$ cat src/rtl/global_pkg.sv
// Project-wide boolean constants shared by all blocks.
package global_pkg;

    localparam logic TRUE  = 1'b1;
    localparam logic FALSE = 1'b0;

endpackage

$ cat src/rtl/uart_pkg.sv
// Shared UART types: receiver FSM encoding and frame geometry.
package uart_pkg;

    localparam int unsigned UART_DATA_BITS = 8;

    typedef enum logic [2:0] {
        IDLE,
        START,
        DATA,
        PARITY,
        STOP,
        WAIT_HIGH
    } UART_RX_STATE_e;

endpackage

$ cat src/rtl/sync_2ff.sv
// Two-flop synchronizer for a single asynchronous input; resets to the idle-high level.
module sync_2ff (
    input  logic clk,
    input  logic rst,
    input  logic d,
    output logic q
);

    logic s1_q, s1_d;
    logic s2_q, s2_d;

    always_comb begin
        s1_d = d;
        s2_d = s1_q;
    end

    always_ff @(posedge clk) begin
        if (rst) begin
            s1_q <= 1'b1;
            s2_q <= 1'b1;
        end else begin
            s1_q <= s1_d;
            s2_q <= s2_d;
        end
    end

    assign q = s2_q;

endmodule

$ cat src/rtl/uart_rx.sv
// UART receiver: start, 8 data bits LSB first, parity, stop; mid-bit sampling
// with a one-cycle valid strobe and sticky error flags per frame.
module uart_rx
    import uart_pkg::*;
    import global_pkg::*;
#(
    parameter int unsigned CLKS_PER_BIT = 434,
    parameter int unsigned PARITY_ODD   = 0
) (
    input  logic       clk,
    input  logic       rst,
    input  logic       rx,
    output logic [7:0] data_out,
    output logic       rx_valid,
    output logic       parity_error,
    output logic       frame_error,
    output logic       busy
);

    localparam int unsigned TICK_W = $clog2(CLKS_PER_BIT);
    localparam logic [TICK_W-1:0] TICK_LAST = TICK_W'(CLKS_PER_BIT - 1);
    localparam logic [TICK_W-1:0] TICK_MID  = TICK_W'(CLKS_PER_BIT / 2 - 1);
    localparam logic [2:0]        BIT_LAST  = 3'(UART_DATA_BITS - 1);

    logic rx_s;

    UART_RX_STATE_e    state_q, state_d;
    logic [TICK_W-1:0] tick_cnt_q, tick_cnt_d;
    logic [2:0]        bit_cnt_q, bit_cnt_d;
    logic [7:0]        shift_q, shift_d;
    logic              parity_bit_q, parity_bit_d;
    logic [7:0]        data_out_q, data_out_d;
    logic              rx_valid_q, rx_valid_d;
    logic              parity_error_q, parity_error_d;
    logic              frame_error_q, frame_error_d;
    logic              tick_last;

    sync_2ff u_sync (
        .clk (clk),
        .rst (rst),
        .d   (rx),
        .q   (rx_s)
    );

    assign tick_last = (tick_cnt_q == TICK_LAST);

    always_ff @(posedge clk) begin
        if (rst) begin
            state_q        <= IDLE;
            tick_cnt_q     <= '0;
            bit_cnt_q      <= '0;
            shift_q        <= '0;
            parity_bit_q   <= 1'b0;
            data_out_q     <= '0;
            rx_valid_q     <= FALSE;
            parity_error_q <= 1'b0;
            frame_error_q  <= 1'b0;
        end else begin
            state_q        <= state_d;
            tick_cnt_q     <= tick_cnt_d;
            bit_cnt_q      <= bit_cnt_d;
            shift_q        <= shift_d;
            parity_bit_q   <= parity_bit_d;
            data_out_q     <= data_out_d;
            rx_valid_q     <= rx_valid_d;
            parity_error_q <= parity_error_d;
            frame_error_q  <= frame_error_d;
        end
    end

    always_comb begin
        state_d = state_q;
        case (state_q)
            IDLE:      if (!rx_s) state_d = START;
            // A line that is high again at mid start bit was only a glitch.
            START:     if (tick_cnt_q == TICK_MID) state_d = rx_s ? IDLE : DATA;
            DATA:      if (tick_last && bit_cnt_q == BIT_LAST) state_d = PARITY;
            PARITY:    if (tick_last) state_d = STOP;
            STOP:      if (tick_last) state_d = rx_s ? IDLE : WAIT_HIGH;
            WAIT_HIGH: if (rx_s) state_d = IDLE;
            default:   state_d = IDLE;
        endcase
    end

    always_comb begin
        tick_cnt_d     = (state_d != state_q || tick_last) ? '0 : tick_cnt_q + 1'b1;
        bit_cnt_d      = (state_q == DATA) ? bit_cnt_q : '0;
        shift_d        = shift_q;
        parity_bit_d   = parity_bit_q;
        data_out_d     = data_out_q;
        rx_valid_d     = FALSE;
        parity_error_d = parity_error_q;
        frame_error_d  = frame_error_q;
        if (tick_last) begin
            case (state_q)
                DATA: begin
                    shift_d   = {rx_s, shift_q[7:1]};
                    bit_cnt_d = bit_cnt_q + 3'd1;
                end
                PARITY: parity_bit_d = rx_s;
                // Results land one clock after the mid-stop sample, even for bad frames.
                STOP: begin
                    rx_valid_d     = TRUE;
                    data_out_d     = shift_q;
                    parity_error_d = (^shift_q ^ parity_bit_q) != PARITY_ODD[0];
                    frame_error_d  = ~rx_s;
                end
                default: ;
            endcase
        end
    end

    always_comb begin
        busy = (state_q == START) || (state_q == DATA) ||
               (state_q == PARITY) || (state_q == STOP);
    end

    assign data_out     = data_out_q;
    assign rx_valid     = rx_valid_q;
    assign parity_error = parity_error_q;
    assign frame_error  = frame_error_q;

endmodule
$ cat config.mk
export PLATFORM = asap7
export DESIGN_NAME = uart_rx
export DESIGN_NICKNAME = d
export VERILOG_FILES = /design/src/rtl/global_pkg.sv /design/src/rtl/uart_pkg.sv /design/src/rtl/sync_2ff.sv /design/src/rtl/uart_rx.sv
export SDC_FILE = /design/constraint.sdc
export NUM_CORES = 1
export LEC_CHECK = 0
export ABC_CLOCK_PERIOD_IN_PS = 390
export BUFFER_PORTS_ARGS = -buffer_cell BUFx2_ASAP7_75t_R
export CORE_UTILIZATION = 43
export CORNER = TC
export DETAILED_ROUTE_END_ITERATION = 10
export GPL_TIMING_DRIVEN = 0
export PLACE_DENSITY_LB_ADDON = 0.2
export SLEW_MARGIN = 20
export SYNTH_ARGS = -nofsm -noshare
export SYNTH_HDL_FRONTEND = slang
export SYNTH_SLANG_ARGS = --single-unit
$ cat constraint.sdc
# times in ps, capacitances in fF
create_clock -name clk -period 390 [get_ports clk]
set_clock_uncertainty 15 [all_clocks]
set_input_delay 58.5 -clock clk [delete_from_list [all_inputs] [get_ports clk]]
set_output_delay 58.5 -clock clk [all_outputs]
set_load 3 [all_outputs]
# == After elaboration in Yosys (flattened, before gate mapping) ==
# Cells that the tools add are included.
# W data, S select, Z words.
# word_totals
word_cells,50
regBits,37
inputBits,3
out_inout_bits,12
# op_classes
mux,13
bitwise_logic,3
reduce_logical,12
addsub,2
n_eq_ne,9
# op_table
op,count
$mux W3,10
$pmux W3 S6,1
$add A9 B1 Y9 const B,1
$eq A3 B3 Y1 const B,3
$eq A9 B8 Y1 const B,1
$eq A9 B9 Y1 const B,1
$reduce_xor A8 Y1,1
$eq A3 B2 Y1 const B,2
$reduce_and A2 Y1,3
$logic_or A1 B1 Y1,4
$reduce_or A2 Y1,2
$add A3 B1 Y3 const B,1
$eq A3 B1 Y1 const B,1
$logic_not A3 Y1,1
$ne A3 B3 Y1,1
$mux W2,1
$not A1 Y1,2
$logic_and A1 B1 Y1,1
$mux W1,1
$xor A1 B1 Y1,1

# == Depth between registers and ports, before layout ==
# Gate-level depths: netlist of the first run.
# logic_depth
word_depth,7
depth_mapped,8
mapped_depth_nobuf,5

# == Modules after synthesis ==
# From an unflattened synthesis of the first run, not the netlist that was laid out.
# hier_totals
cells_unflattened,195
area_unflattened_um2,26.171
# modules_own_cells
mod,cells_per_inst,area_per_inst_um2,seq_area_each_um2,instances
uart_rx,189,25.165,10.206,1
sync_2ff,6,1.006,0.583,1

# == Worst setup path before layout of the first run ==
# OpenSTA, ideal clock, no wires.
# synth_timing
kind,register -> register
start,register tick_cnt_q[1]
end,register frame_error_q (netlist: frame_error)
setup_time_ps,20.2
arrival_ps,277.9
required_time_ps,354.8
path_slack_ps,77.0
path_buffers,2
path_stages_with_launch,8
synth_period_minus_slack_ps,313.0
path_cell_list,DFFHQNx1 -> NAND2x1 -> OR5x1 -> BUFx6f -> OR4x1 -> BUFx6f -> NAND2x1 -> OA211x2
# synth_via
elab_chain_len,2
# synth_rtl
item,line,text
"start, declared",uart_rx.sv:28,"logic [TICK_W-1:0] tick_cnt_q, tick_cnt_d;"
"start signal, assigned",uart_rx.sv:60,tick_cnt_q <= tick_cnt_d;
$eq A9 B9 Y1,uart_rx.sv:45,assign tick_last = (tick_cnt_q == TICK_LAST);
$reduce_and A2 Y1 (no line),n/a,
"end signal, assigned",uart_rx.sv:67,frame_error_q <= frame_error_d;
"end, declared",uart_rx.sv:35,"logic frame_error_q, frame_error_d;"
# No other way between the ends.
# A chain may end at the register's enable or synchronous reset.

# == Worst setup path in the final report of the first run ==
# layout_timing
start,register tick_cnt_q[1]
end,register data_out_q[5] (netlist: data_out[5])
# layout_via
elab_chain_len,2
# layout_rtl
item,line,text
$eq A9 B9 Y1,uart_rx.sv:45,
$reduce_and A2 Y1 (no line),n/a,
"end signal, assigned",uart_rx.sv:64,data_out_q <= data_out_d;
"end, declared",uart_rx.sv:32,"logic [7:0] data_out_q, data_out_d;"
# No other way between the ends.

==> results of run 1 <==
power by group:
part	switching, mW	internal [mW]	leakage, nW
clock	0.0381	0.0330	0.921
sequential	0.00144	0.113	8.12
combinational	0.00754	0.00603	20.9
how the worst min path moves through the flow:
stage | depth (start not counted) | slack (ps) | start | to
5_1_grt | 2 | 1 | rx | u_sync.s1_q$_SDFF_PP1_
3_3_place_gp | 1 | 31 | u_sync.s1_q$_SDFF_PP1_ | u_sync.q$_SDFF_PP1_
2_1_floorplan | 1 | 31 | u_sync.s1_q$_SDFF_PP1_ | u_sync.q$_SDFF_PP1_
4_1_cts | 2 | 6 | rx | u_sync.s1_q$_SDFF_PP1_
3_5_place_dp | 1 | 31 | u_sync.s1_q$_SDFF_PP1_ | u_sync.q$_SDFF_PP1_
6_report | 2 | 6 | rx | u_sync.s1_q$_SDFF_PP1_
placed cells by master, fill, tap and decap left out, types with 7 or more instances in the layout:
master	Yosys	final
NAND2x1	23	23
XNOR2x2	10	10
OR4x1	8	8
OA211x2	22	22
OR3x1	9	9
XOR2x2	7	7
DFFHQNx1	37	37
BUFx2	11	31
INVx1	28	28
AND4x1	7	7
OA21x2	7	7
sequential cells by signal, summed over array words and instances (netlist names), 3 cells and up:
name and count:
bit_cnt_q 3, data_out 8, shift_q 8, state_q 3
tick_cnt_q 9
per-layer routing:
layer | up-vias | wire, um | global-route usage, %
M7 | - | 0 | 0
M6 | 0 | 0 | 0
M5 | 0 | 8 | 1.90
M4 | 16 | 35 | 2.07
M3 | 73 | 212 | 11.1
M2 | 989 | 194 | 14.1
M1 | 743 | - | -
worst max-delay path: stages, from the launching register on:
cell and delay (ps):
DFFHQNx1 76, NAND2x1 17, OR5x1 64, BUFx6f 31, OR4x1 50, BUFx6f 30
NAND2x1 13, OA211x2 28
through the flow:
stage | std cells | instance area, um^2 | setup slack, ps
floorplan | 205 | 27.1 | 77.0
global placement | 277 | 29.8 | 56.2
detailed placement | 277 | 29.8 | 55.2
CTS | 286 | 30.7 | 51.4
global route | 286 | 30.7 | 43.3
finish | 286 | 30.7 | 51.2
cell type report:
| class | instances | area [um^2] |
|---|---|---|
| fill | 350 | 31.0 |
| multi-input combinational | 125 | 13.8 |
| sequential | 37 | 10.8 |
| tap | 58 | 1.69 |
| buffer | 15 | 1.27 |
| inverter | 28 | 1.22 |
| timing repair buffer | 15 | 1.09 |
| clock buffer | 8 | 0.802 |
cell families (layout without fill, tap and decap cells):
| kind of cell | after synthesis | count (layout) | synth area share (%) |
|---|---|---|---|
| compound gates | 37 | 37 | 16.1 |
| xor+xnor | 17 | 17 | 10.1 |
| buf+inv | 43 | 66 | 9.19 |
| flops | 37 | 37 | 39.8 |
| simple gates | 71 | 71 | 24.9 |
==> qor.yml, run 1 <==
status: "complete, no violations"
ir_drop_mv: 1.39
clk_root_buffer_cell: "BUFx2"
p_leak_nw: 30.0
grt_first_pass_wirelength_um: 765
yosysSeqAreaShare_pct: 39.8
cts_hold_buf: 1
synth_nets: 208
cp_max_fo: 10
cts_tree: "built"
wire_per_inst_um: 1.57
synth-async-reset-ratio_pct: 0
clkSlewWorstSetupHoldPaths_ps: 35
synth_most_common_cell: "DFFHQNx1"
drt-total-wl_um: 450
ys_top_cells_by_count: "37 x DFFHQNx1, 28 x INVx1, 23 x NAND2x1, 22 x OA211x2, 11 x BUFx2"
yosysWarnings: 1
clockBufferDepth: 2
p_per_area_nw_per_um2: 6490
worstReg2RegStart: "tick_cnt_q[1]$_SDFF_PP0_"
cts_buffers: 5
setup_viol: 0
synth_top_area_cell: "DFFHQNx1"
grt_pass1_vias: 1714
layout_min_cycle_time_ps: 339
start_util_pct: 43.9
via_count: 1821
rr_endpoint: "data_out[5]$_SDFFE_PP0P_"
vias_per_cell: 6.37
clk_latency_ps: 54
criticalPathCategory: "flop to flop"
cap_violations: 0
synth.area.top_cells: "DFFHQNx1 40%, OA211x2 9.5%, NAND2x1 7.4%"
drt_iter0_drc: 34
fmax_mhz: 2950
crit_path_end_kind: "flop"
grt_usage_pct: 5.97
synth.top_cell.area_share_pct: 39.8
synth_area_um2: 27.1
rsz0062_at_grt: "no"
ys_ff_latch: 37
nets: 230
die_w_um: 9.94
die_h_um: 9.94
dp.final_hpwl_um: 317
ios: 15
dr.pass1.iters: 2
overflow: 0
drive_above_1_share_pct: 41.2
cp-start-kind: "flop"
grt_max_degree: 12
antenna_left: 0
power.total_uw: 199
htreeDepth: 2
period_share_pct: 86.9
numPortBuffers: 14
place_congestion: 0.547
core_um2: 61.7
regToRegSetupSlack_ps: 51
maxSlewHeadroom_pct: 79.8
cp_data_required_time_ps: 416
utilization_pct: 49.7
fp.dieArea_um2: 98.8
cts_setup_buffers: 0
worst_pin_slew_ps: 64.6
cp.arrival_ps: 365
hold_viol_final: 0
synth_area_per_cell_um2: 0.132
whs_ps: 6.32
area_delta_synth_final_pct: 13.2
cts_sinks: 37
hold_path_class: "input port to flop"
cp-endpoint: "data_out[5]$_SDFFE_PP0P_"
slew_viol_final: 0
r2r_cells: 7
postSynthCellCount: 205
synth_cell_type_count: 24
startpoint: "tick_cnt_q[1]$_SDFF_PP0_"
drc: 0
tns_ps: 0
rows: 29
insertedDiodeCount: 0
cts_resized: 0
ys.flop_type: "DFFHQNx1"
No activity file was read; power rests on OpenSTA's default activity.
==> run 2, diff against run 1 <==
--- a/config.mk
+++ b/config.mk
@@ -11,7 +11,6 @@
 export CORNER = TC
 export DETAILED_ROUTE_END_ITERATION = 10
 export GPL_TIMING_DRIVEN = 0
-export PLACE_DENSITY_LB_ADDON = 0.2
 export SLEW_MARGIN = 20
 export SYNTH_ARGS = -nofsm -noshare
 export SYNTH_HDL_FRONTEND = slang
==> run 2 against run 1 <==
Sequential power barely moved. Cell area fell by 0.71%. Total power fell by 7.2%. Via count fell by 0.55%. Routed wire length rose by 1.1%. Fmax decreased by 0.12%. Worst setup slack got worse by 0.42 ps. Non-clock buffer count did not move. Sequential share of layout area increased by 0.25 points. Utilization is 0.35 points lower. Critical path type unchanged.
==> qor.yml, run 2 (synthesized netlist as in run 1, its figures left out) <==
ios: 15  # unchanged
hold_viol_final: 0  # unchanged
start_util_pct: 43.9  # unchanged
criticalPathCategory: "flop to flop"
cap_violations: 0  # unchanged
cp-start-kind: "flop"
grt_pass1_vias: 1695  # -1.1%
rows: 29  # unchanged
clk_root_buffer_cell: "BUFx2"
via_count: 1811  # -0.55%
slew_viol_final: 0  # unchanged
rsz0062_at_grt: "no"
insertedDiodeCount: 0  # unchanged
area_delta_synth_final_pct: 12.4
place_area_um2: 29.8  # unchanged
die_w_um: 9.94  # unchanged
cp_data_required_time_ps: 415  # about the same
htreeDepth: 2  # unchanged
largest_reg_flops: 9  # unchanged
fin_area_um2: 30.5  # -0.71%
overflow: 0  # unchanged
period_share_pct: 87.0  # +0.11 points
layout_common_cells: "37 x DFFHQNx1, 34 x BUFx2, 28 x INVx1"
fmax_mhz: 2950  # -0.12%
ir_drop_mv: 1.53  # +9.9%
power.total_uw: 185  # -7.2%
nets: 230  # unchanged
antenna_left: 0  # unchanged
grt_first_pass_wirelength_um: 755  # -1.3%
core_um2: 61.7  # unchanged
hold_path_class: "input port to flop"
vias_per_cell: 6.33  # -0.55%
r2r_cells: 7  # unchanged
place_inst: 277  # unchanged
clockBufferDepth: 2  # unchanged
drt_iter0_drc: 40  # +18%
layout_min_cycle_time_ps: 339  # +0.417 ps
maxSlewHeadroom_pct: 80.6  # +0.76 points
tns_ps: 0  # unchanged
p_leak_nw: 29.6  # -1.3%
crit_cells: 7  # unchanged
wire_per_inst_um: 1.59  # +1.1%
cts_resized: 0  # unchanged
crit_path_end_kind: "flop"
worst-path-buf-inv: 2  # unchanged
cp_max_fo: 10  # unchanged
dr_wl_m3_um: 212  # unchanged
fp.dieArea_um2: 98.8  # unchanged
drt-total-wl_um: 455  # +1.1%
grt_usage_pct: 5.89  # -0.083 points
worst_pin_slew_ps: 62.2  # -2.43 ps
layout_commonest_cell: "DFFHQNx1"
cts_setup_buffers: 0  # unchanged
die_h_um: 9.94  # unchanged
clkSlewWorstSetupHoldPaths_ps: 35  # about the same
cp.arrival_ps: 364  # about the same
place_congestion: 0.540  # -1.3%
clk_latency_ps: 53  # about the same
drive_above_1_share_pct: 41.2  # unchanged
grt_max_degree: 11  # -1
largest_register: "tick_cnt_q"
cts_sinks: 37  # unchanged
cp_slowest_stage_delay_ps: 77  # about the same
m4_length_um: 33  # -5.7%
cts_buffers: 5  # unchanged
hold_path_depth: 2  # unchanged
p_per_area_nw_per_um2: 6070  # -6.5%
numPortBuffers: 14  # unchanged
cts_tree: "built"
drc: 0  # unchanged
path_cells: "NAND2x1, OR5x1, BUFx6f, OR4x1, BUFx6f, NAND2x1, OA211x2"
drt-m2-wl_um: 197  # +1.5%
setup_viol: 0  # unchanged
dr.pass1.iters: 2  # unchanged
status: "complete, no violations"
layoutNonFillerInstCount: 286  # unchanged
dp.final_hpwl_um: 324  # +2.0%
crit_family: "simple AND/OR/NAND/NOR gates"
slowest_stage: "DFFHQNx1"
-- run 2: changes by cell type in the layout (fill, tap and decap cells not counted) --
cell,delta
BUFx2,+3
BUFx10,-1
BUFx4f,-2
-- run 2: worst reg2reg max path, stage by stage (launching register included) --
cell and delay [ps]:
DFFHQNx1 77, NAND2x1 18, OR5x1 64, BUFx6f 31
OR4x1 50, BUFx6f 30, NAND2x1 13, OA211x2 28
-- run 2: power breakdown --
part | internal [mW] | switching (mW) | leakage [nW]
combinational | 0.00603 | 0.00769 | 20.9
clock | 0.0206 | 0.0360 | 0.546
sequential | 0.113 | 0.00146 | 8.12
-- run 2: repair_timing --
item / in CTS / in global routing
hold buffers: 1 / 0
hold endpoints to repair: 1 / 0
setup endpoints to repair: 0 / 0
-- run 2: routing by layer --
layer  share of wire, %  global-route usage [%]  vias to the layer above
M7                    0                       0                        -
M6                    0                       0                        0
M2                   43                    13.5                      967
M4                  7.3                    1.99                       13
M1                    -                       -                      743
M5                  2.6                    1.86                        0
M3                   47                    11.4                       88
-- run 2: path summary, 6_finish.rpt --
path | from | to | slack, ps
worst max-delay path | tick_cnt_q[1]$_SDFF_PP0_ | data_out[5]$_SDFFE_PP0P_ | 51
worst min-delay path | rx | u_sync.s1_q$_SDFF_PP1_ | 7
worst min register to register | u_sync.s1_q$_SDFF_PP1_ | u_sync.q$_SDFF_PP1_ | 30
worst max register to register | tick_cnt_q[1]$_SDFF_PP0_ | data_out[5]$_SDFFE_PP0P_ | 51
-- run 2: final cells by class --
type	count	area, um^2
clock buffer	8	0.583
buffer	15	1.27
timing repair buffer	15	1.09
fill	334	31.2
sequential	37	10.8
tap	58	1.69
inverter	28	1.22
multi-input combinational	125	13.8
-- run 2: through the flow --
stage               hold slack (ps)  util [%]  setup slack [ps]
floorplan                      30.7         -              77.0
CTS                            7.29      49.4              54.7
global route                   5.64      49.4              44.5
finish                         7.43      49.4              50.8
global placement               31.6      48.3              57.1
detailed placement             31.3      48.3              57.5
==> run 3, diff against run 2 <==
==> constraint.sdc (replaced) <==
# times in ps, capacitances in fF
create_clock -name clk -period 390 [get_ports clk]
set_clock_uncertainty 15 [all_clocks]
set_input_delay 78 -clock clk [delete_from_list [all_inputs] [get_ports clk]]
set_output_delay 78 -clock clk [all_outputs]
set_load 3 [all_outputs]
==> run 3 against run 2 <==
Sequential cell count is the same. Non-clock buffer count decreased by 1. Final cell count decreased by 0.35%. Sequential share of layout area is 0.085 points higher. Cell area decreased by 0.24%. Fmax increased by 0.43%. Critical path depth stayed put. Clock-buffer cell count did not move. Largest cell class unchanged.
==> qor.yml, run 3 (synthesized netlist as in run 1, its figures left out) <==
status: "complete, no violations"
clockBufferDepth: 2  # unchanged
grt_max_degree: 11  # unchanged
place_congestion: 0.540  # unchanged
die_w_um: 9.94  # unchanged
wire_per_inst_um: 1.59  # +0.13%
drt-m2-wl_um: 197  # unchanged
largest_reg_flops: 9  # unchanged
hold_path_class: "input port to flop"
clk_latency_ps: 53  # about the same
insertedDiodeCount: 0  # unchanged
clkSlewWorstSetupHoldPaths_ps: 34  # about the same
period_share_pct: 86.6  # -0.37 points
cts_resized: 0  # unchanged
largest_register: "tick_cnt_q"
fmax_mhz: 2960  # +0.43%
overflow: 0  # unchanged
antenna_left: 0  # unchanged
dr_wl_m3_um: 212  # unchanged
layout_commonest_cell: "DFFHQNx1"
cts_hold_buf: 0  # -1
clk_root_buffer_cell: "BUFx2"
dr.pass1.iters: 4  # +2
m4_length_um: 31  # -6.1%
drc: 0  # unchanged
slew_viol_final: 0  # unchanged
grt_first_pass_wirelength_um: 753  # -0.26%
worst_pin_slew_ps: 61.4  # -0.835 ps
vias_per_cell: 6.34  # +0.18%
fin_area_um2: 30.4  # -0.24%
cts_buffers: 5  # unchanged
maxSlewHeadroom_pct: 80.8  # +0.26 points
htreeDepth: 2  # unchanged
p_leak_nw: 29.5  # -0.23%
grt_usage_pct: 5.88  # -0.015 points
numPortBuffers: 14  # unchanged
cap_violations: 0  # unchanged
ios: 15  # unchanged
drt-total-wl_um: 454  # -0.22%
cts_tree: "built"
ir_drop_mv: 1.50  # -2.1%
layout_min_cycle_time_ps: 338  # -1.46 ps
core_um2: 61.7  # unchanged
start_util_pct: 43.9  # unchanged
setup_viol: 0  # unchanged
tns_ps: 0  # unchanged
drt_iter0_drc: 42  # +5.0%
p_per_area_nw_per_um2: 6060  # -0.20%
cp_data_required_time_ps: 415  # about the same
cp-start-kind: "flop"
rsz0062_at_grt: "no"
nets: 229  # -0.43%
grt_pass1_vias: 1691  # -0.24%
drive_above_1_share_pct: 41.0  # -0.26 points
place_area_um2: 29.8  # unchanged
layout_common_cells: "37 x DFFHQNx1, 33 x BUFx2, 28 x INVx1"
via_count: 1808  # -0.17%
die_h_um: 9.94  # unchanged
criticalPathCategory: "flop to flop"
cts_sinks: 37  # unchanged
fp.dieArea_um2: 98.8  # unchanged
area_delta_synth_final_pct: 12.1
hold_viol_final: 0  # unchanged
dp.final_hpwl_um: 324  # unchanged
cp_max_fo: 10  # unchanged
num-fill-cells: 335  # +0.30%
cts_setup_buffers: 0  # unchanged
rows: 29  # unchanged
cp.arrival_ps: 363  # -2 ps
crit_path_end_kind: "flop"
run 3: cell count changes in the layout (fill, tap and decap cells not counted), sizes merged:
cell,previous run,this run
BUF,38,37
run 3: worst paths after layout:
path	from	to	slack, ps	cells past startpoint
worst max register to register	tick_cnt_q[1]$_SDFF_PP0_	data_out[5]$_SDFFE_PP0P_	52	7
worst min-delay path	rst	state_q[0]$_SDFF_PP0_	18	2
worst max-delay path	tick_cnt_q[1]$_SDFF_PP0_	data_out[5]$_SDFFE_PP0P_	52	7
worst min register to register	u_sync.s1_q$_SDFF_PP1_	u_sync.q$_SDFF_PP1_	30	1
run 3: layer usage:
metal | vias to the layer above | part of all wire (%) | GRT usage (%)
M1 | 741 | - | -
M2 | 971 | 43 | 13.5
M3 | 80 | 47 | 11.3
M4 | 14 | 6.8 | 1.99
M5 | 2 | 2.6 | 1.86
M6 | 0 | 0 | 0
M7 | - | 0 | 0
run 3: through the flow:
step / std cells / hold WS [ps] / total power [mW] / utilization (%) / setup WS [ps]
after floorplan: 205 / 30.7 / 0.131 / - / 77.0
after global placement: 277 / 31.6 / 0.133 / 48.3 / 57.1
after detailed placement: 277 / 31.3 / 0.133 / 48.3 / 57.5
after CTS: 285 / 17.1 / 0.186 / 49.3 / 54.7
after global routing: 285 / 17.3 / 0.189 / 49.3 / 44.5
final: 285 / 17.7 / 0.184 / 49.3 / 52.2
run 3: report_power, final:
part / internal [mW] / switching [mW]
logic: 0.00591 / 0.00763
registers: 0.113 / 0.00143
clock network: 0.0206 / 0.0354
run 3: cell type report:
type / instances / area [um^2] / area share, %
inverters: 28 / 1.22 / 4.03
plain buffers: 15 / 1.27 / 4.17
repair buffers: 14 / 1.02 / 3.36
multi-input cells: 125 / 13.8 / 45.5
clock buffers: 8 / 0.583 / 1.92
flip-flops and latches: 37 / 10.8 / 35.5
well taps: 58 / 1.69 / 5.56
run 3: worst max-delay path, cell delays in order (launching register included):
cell and delay (ps):
DFFHQNx1 76, NAND2x1 17, OR5x1 64, BUFx6f 31, OR4x1 49, BUFx6f 30, NAND2x1 12, OA211x2 28
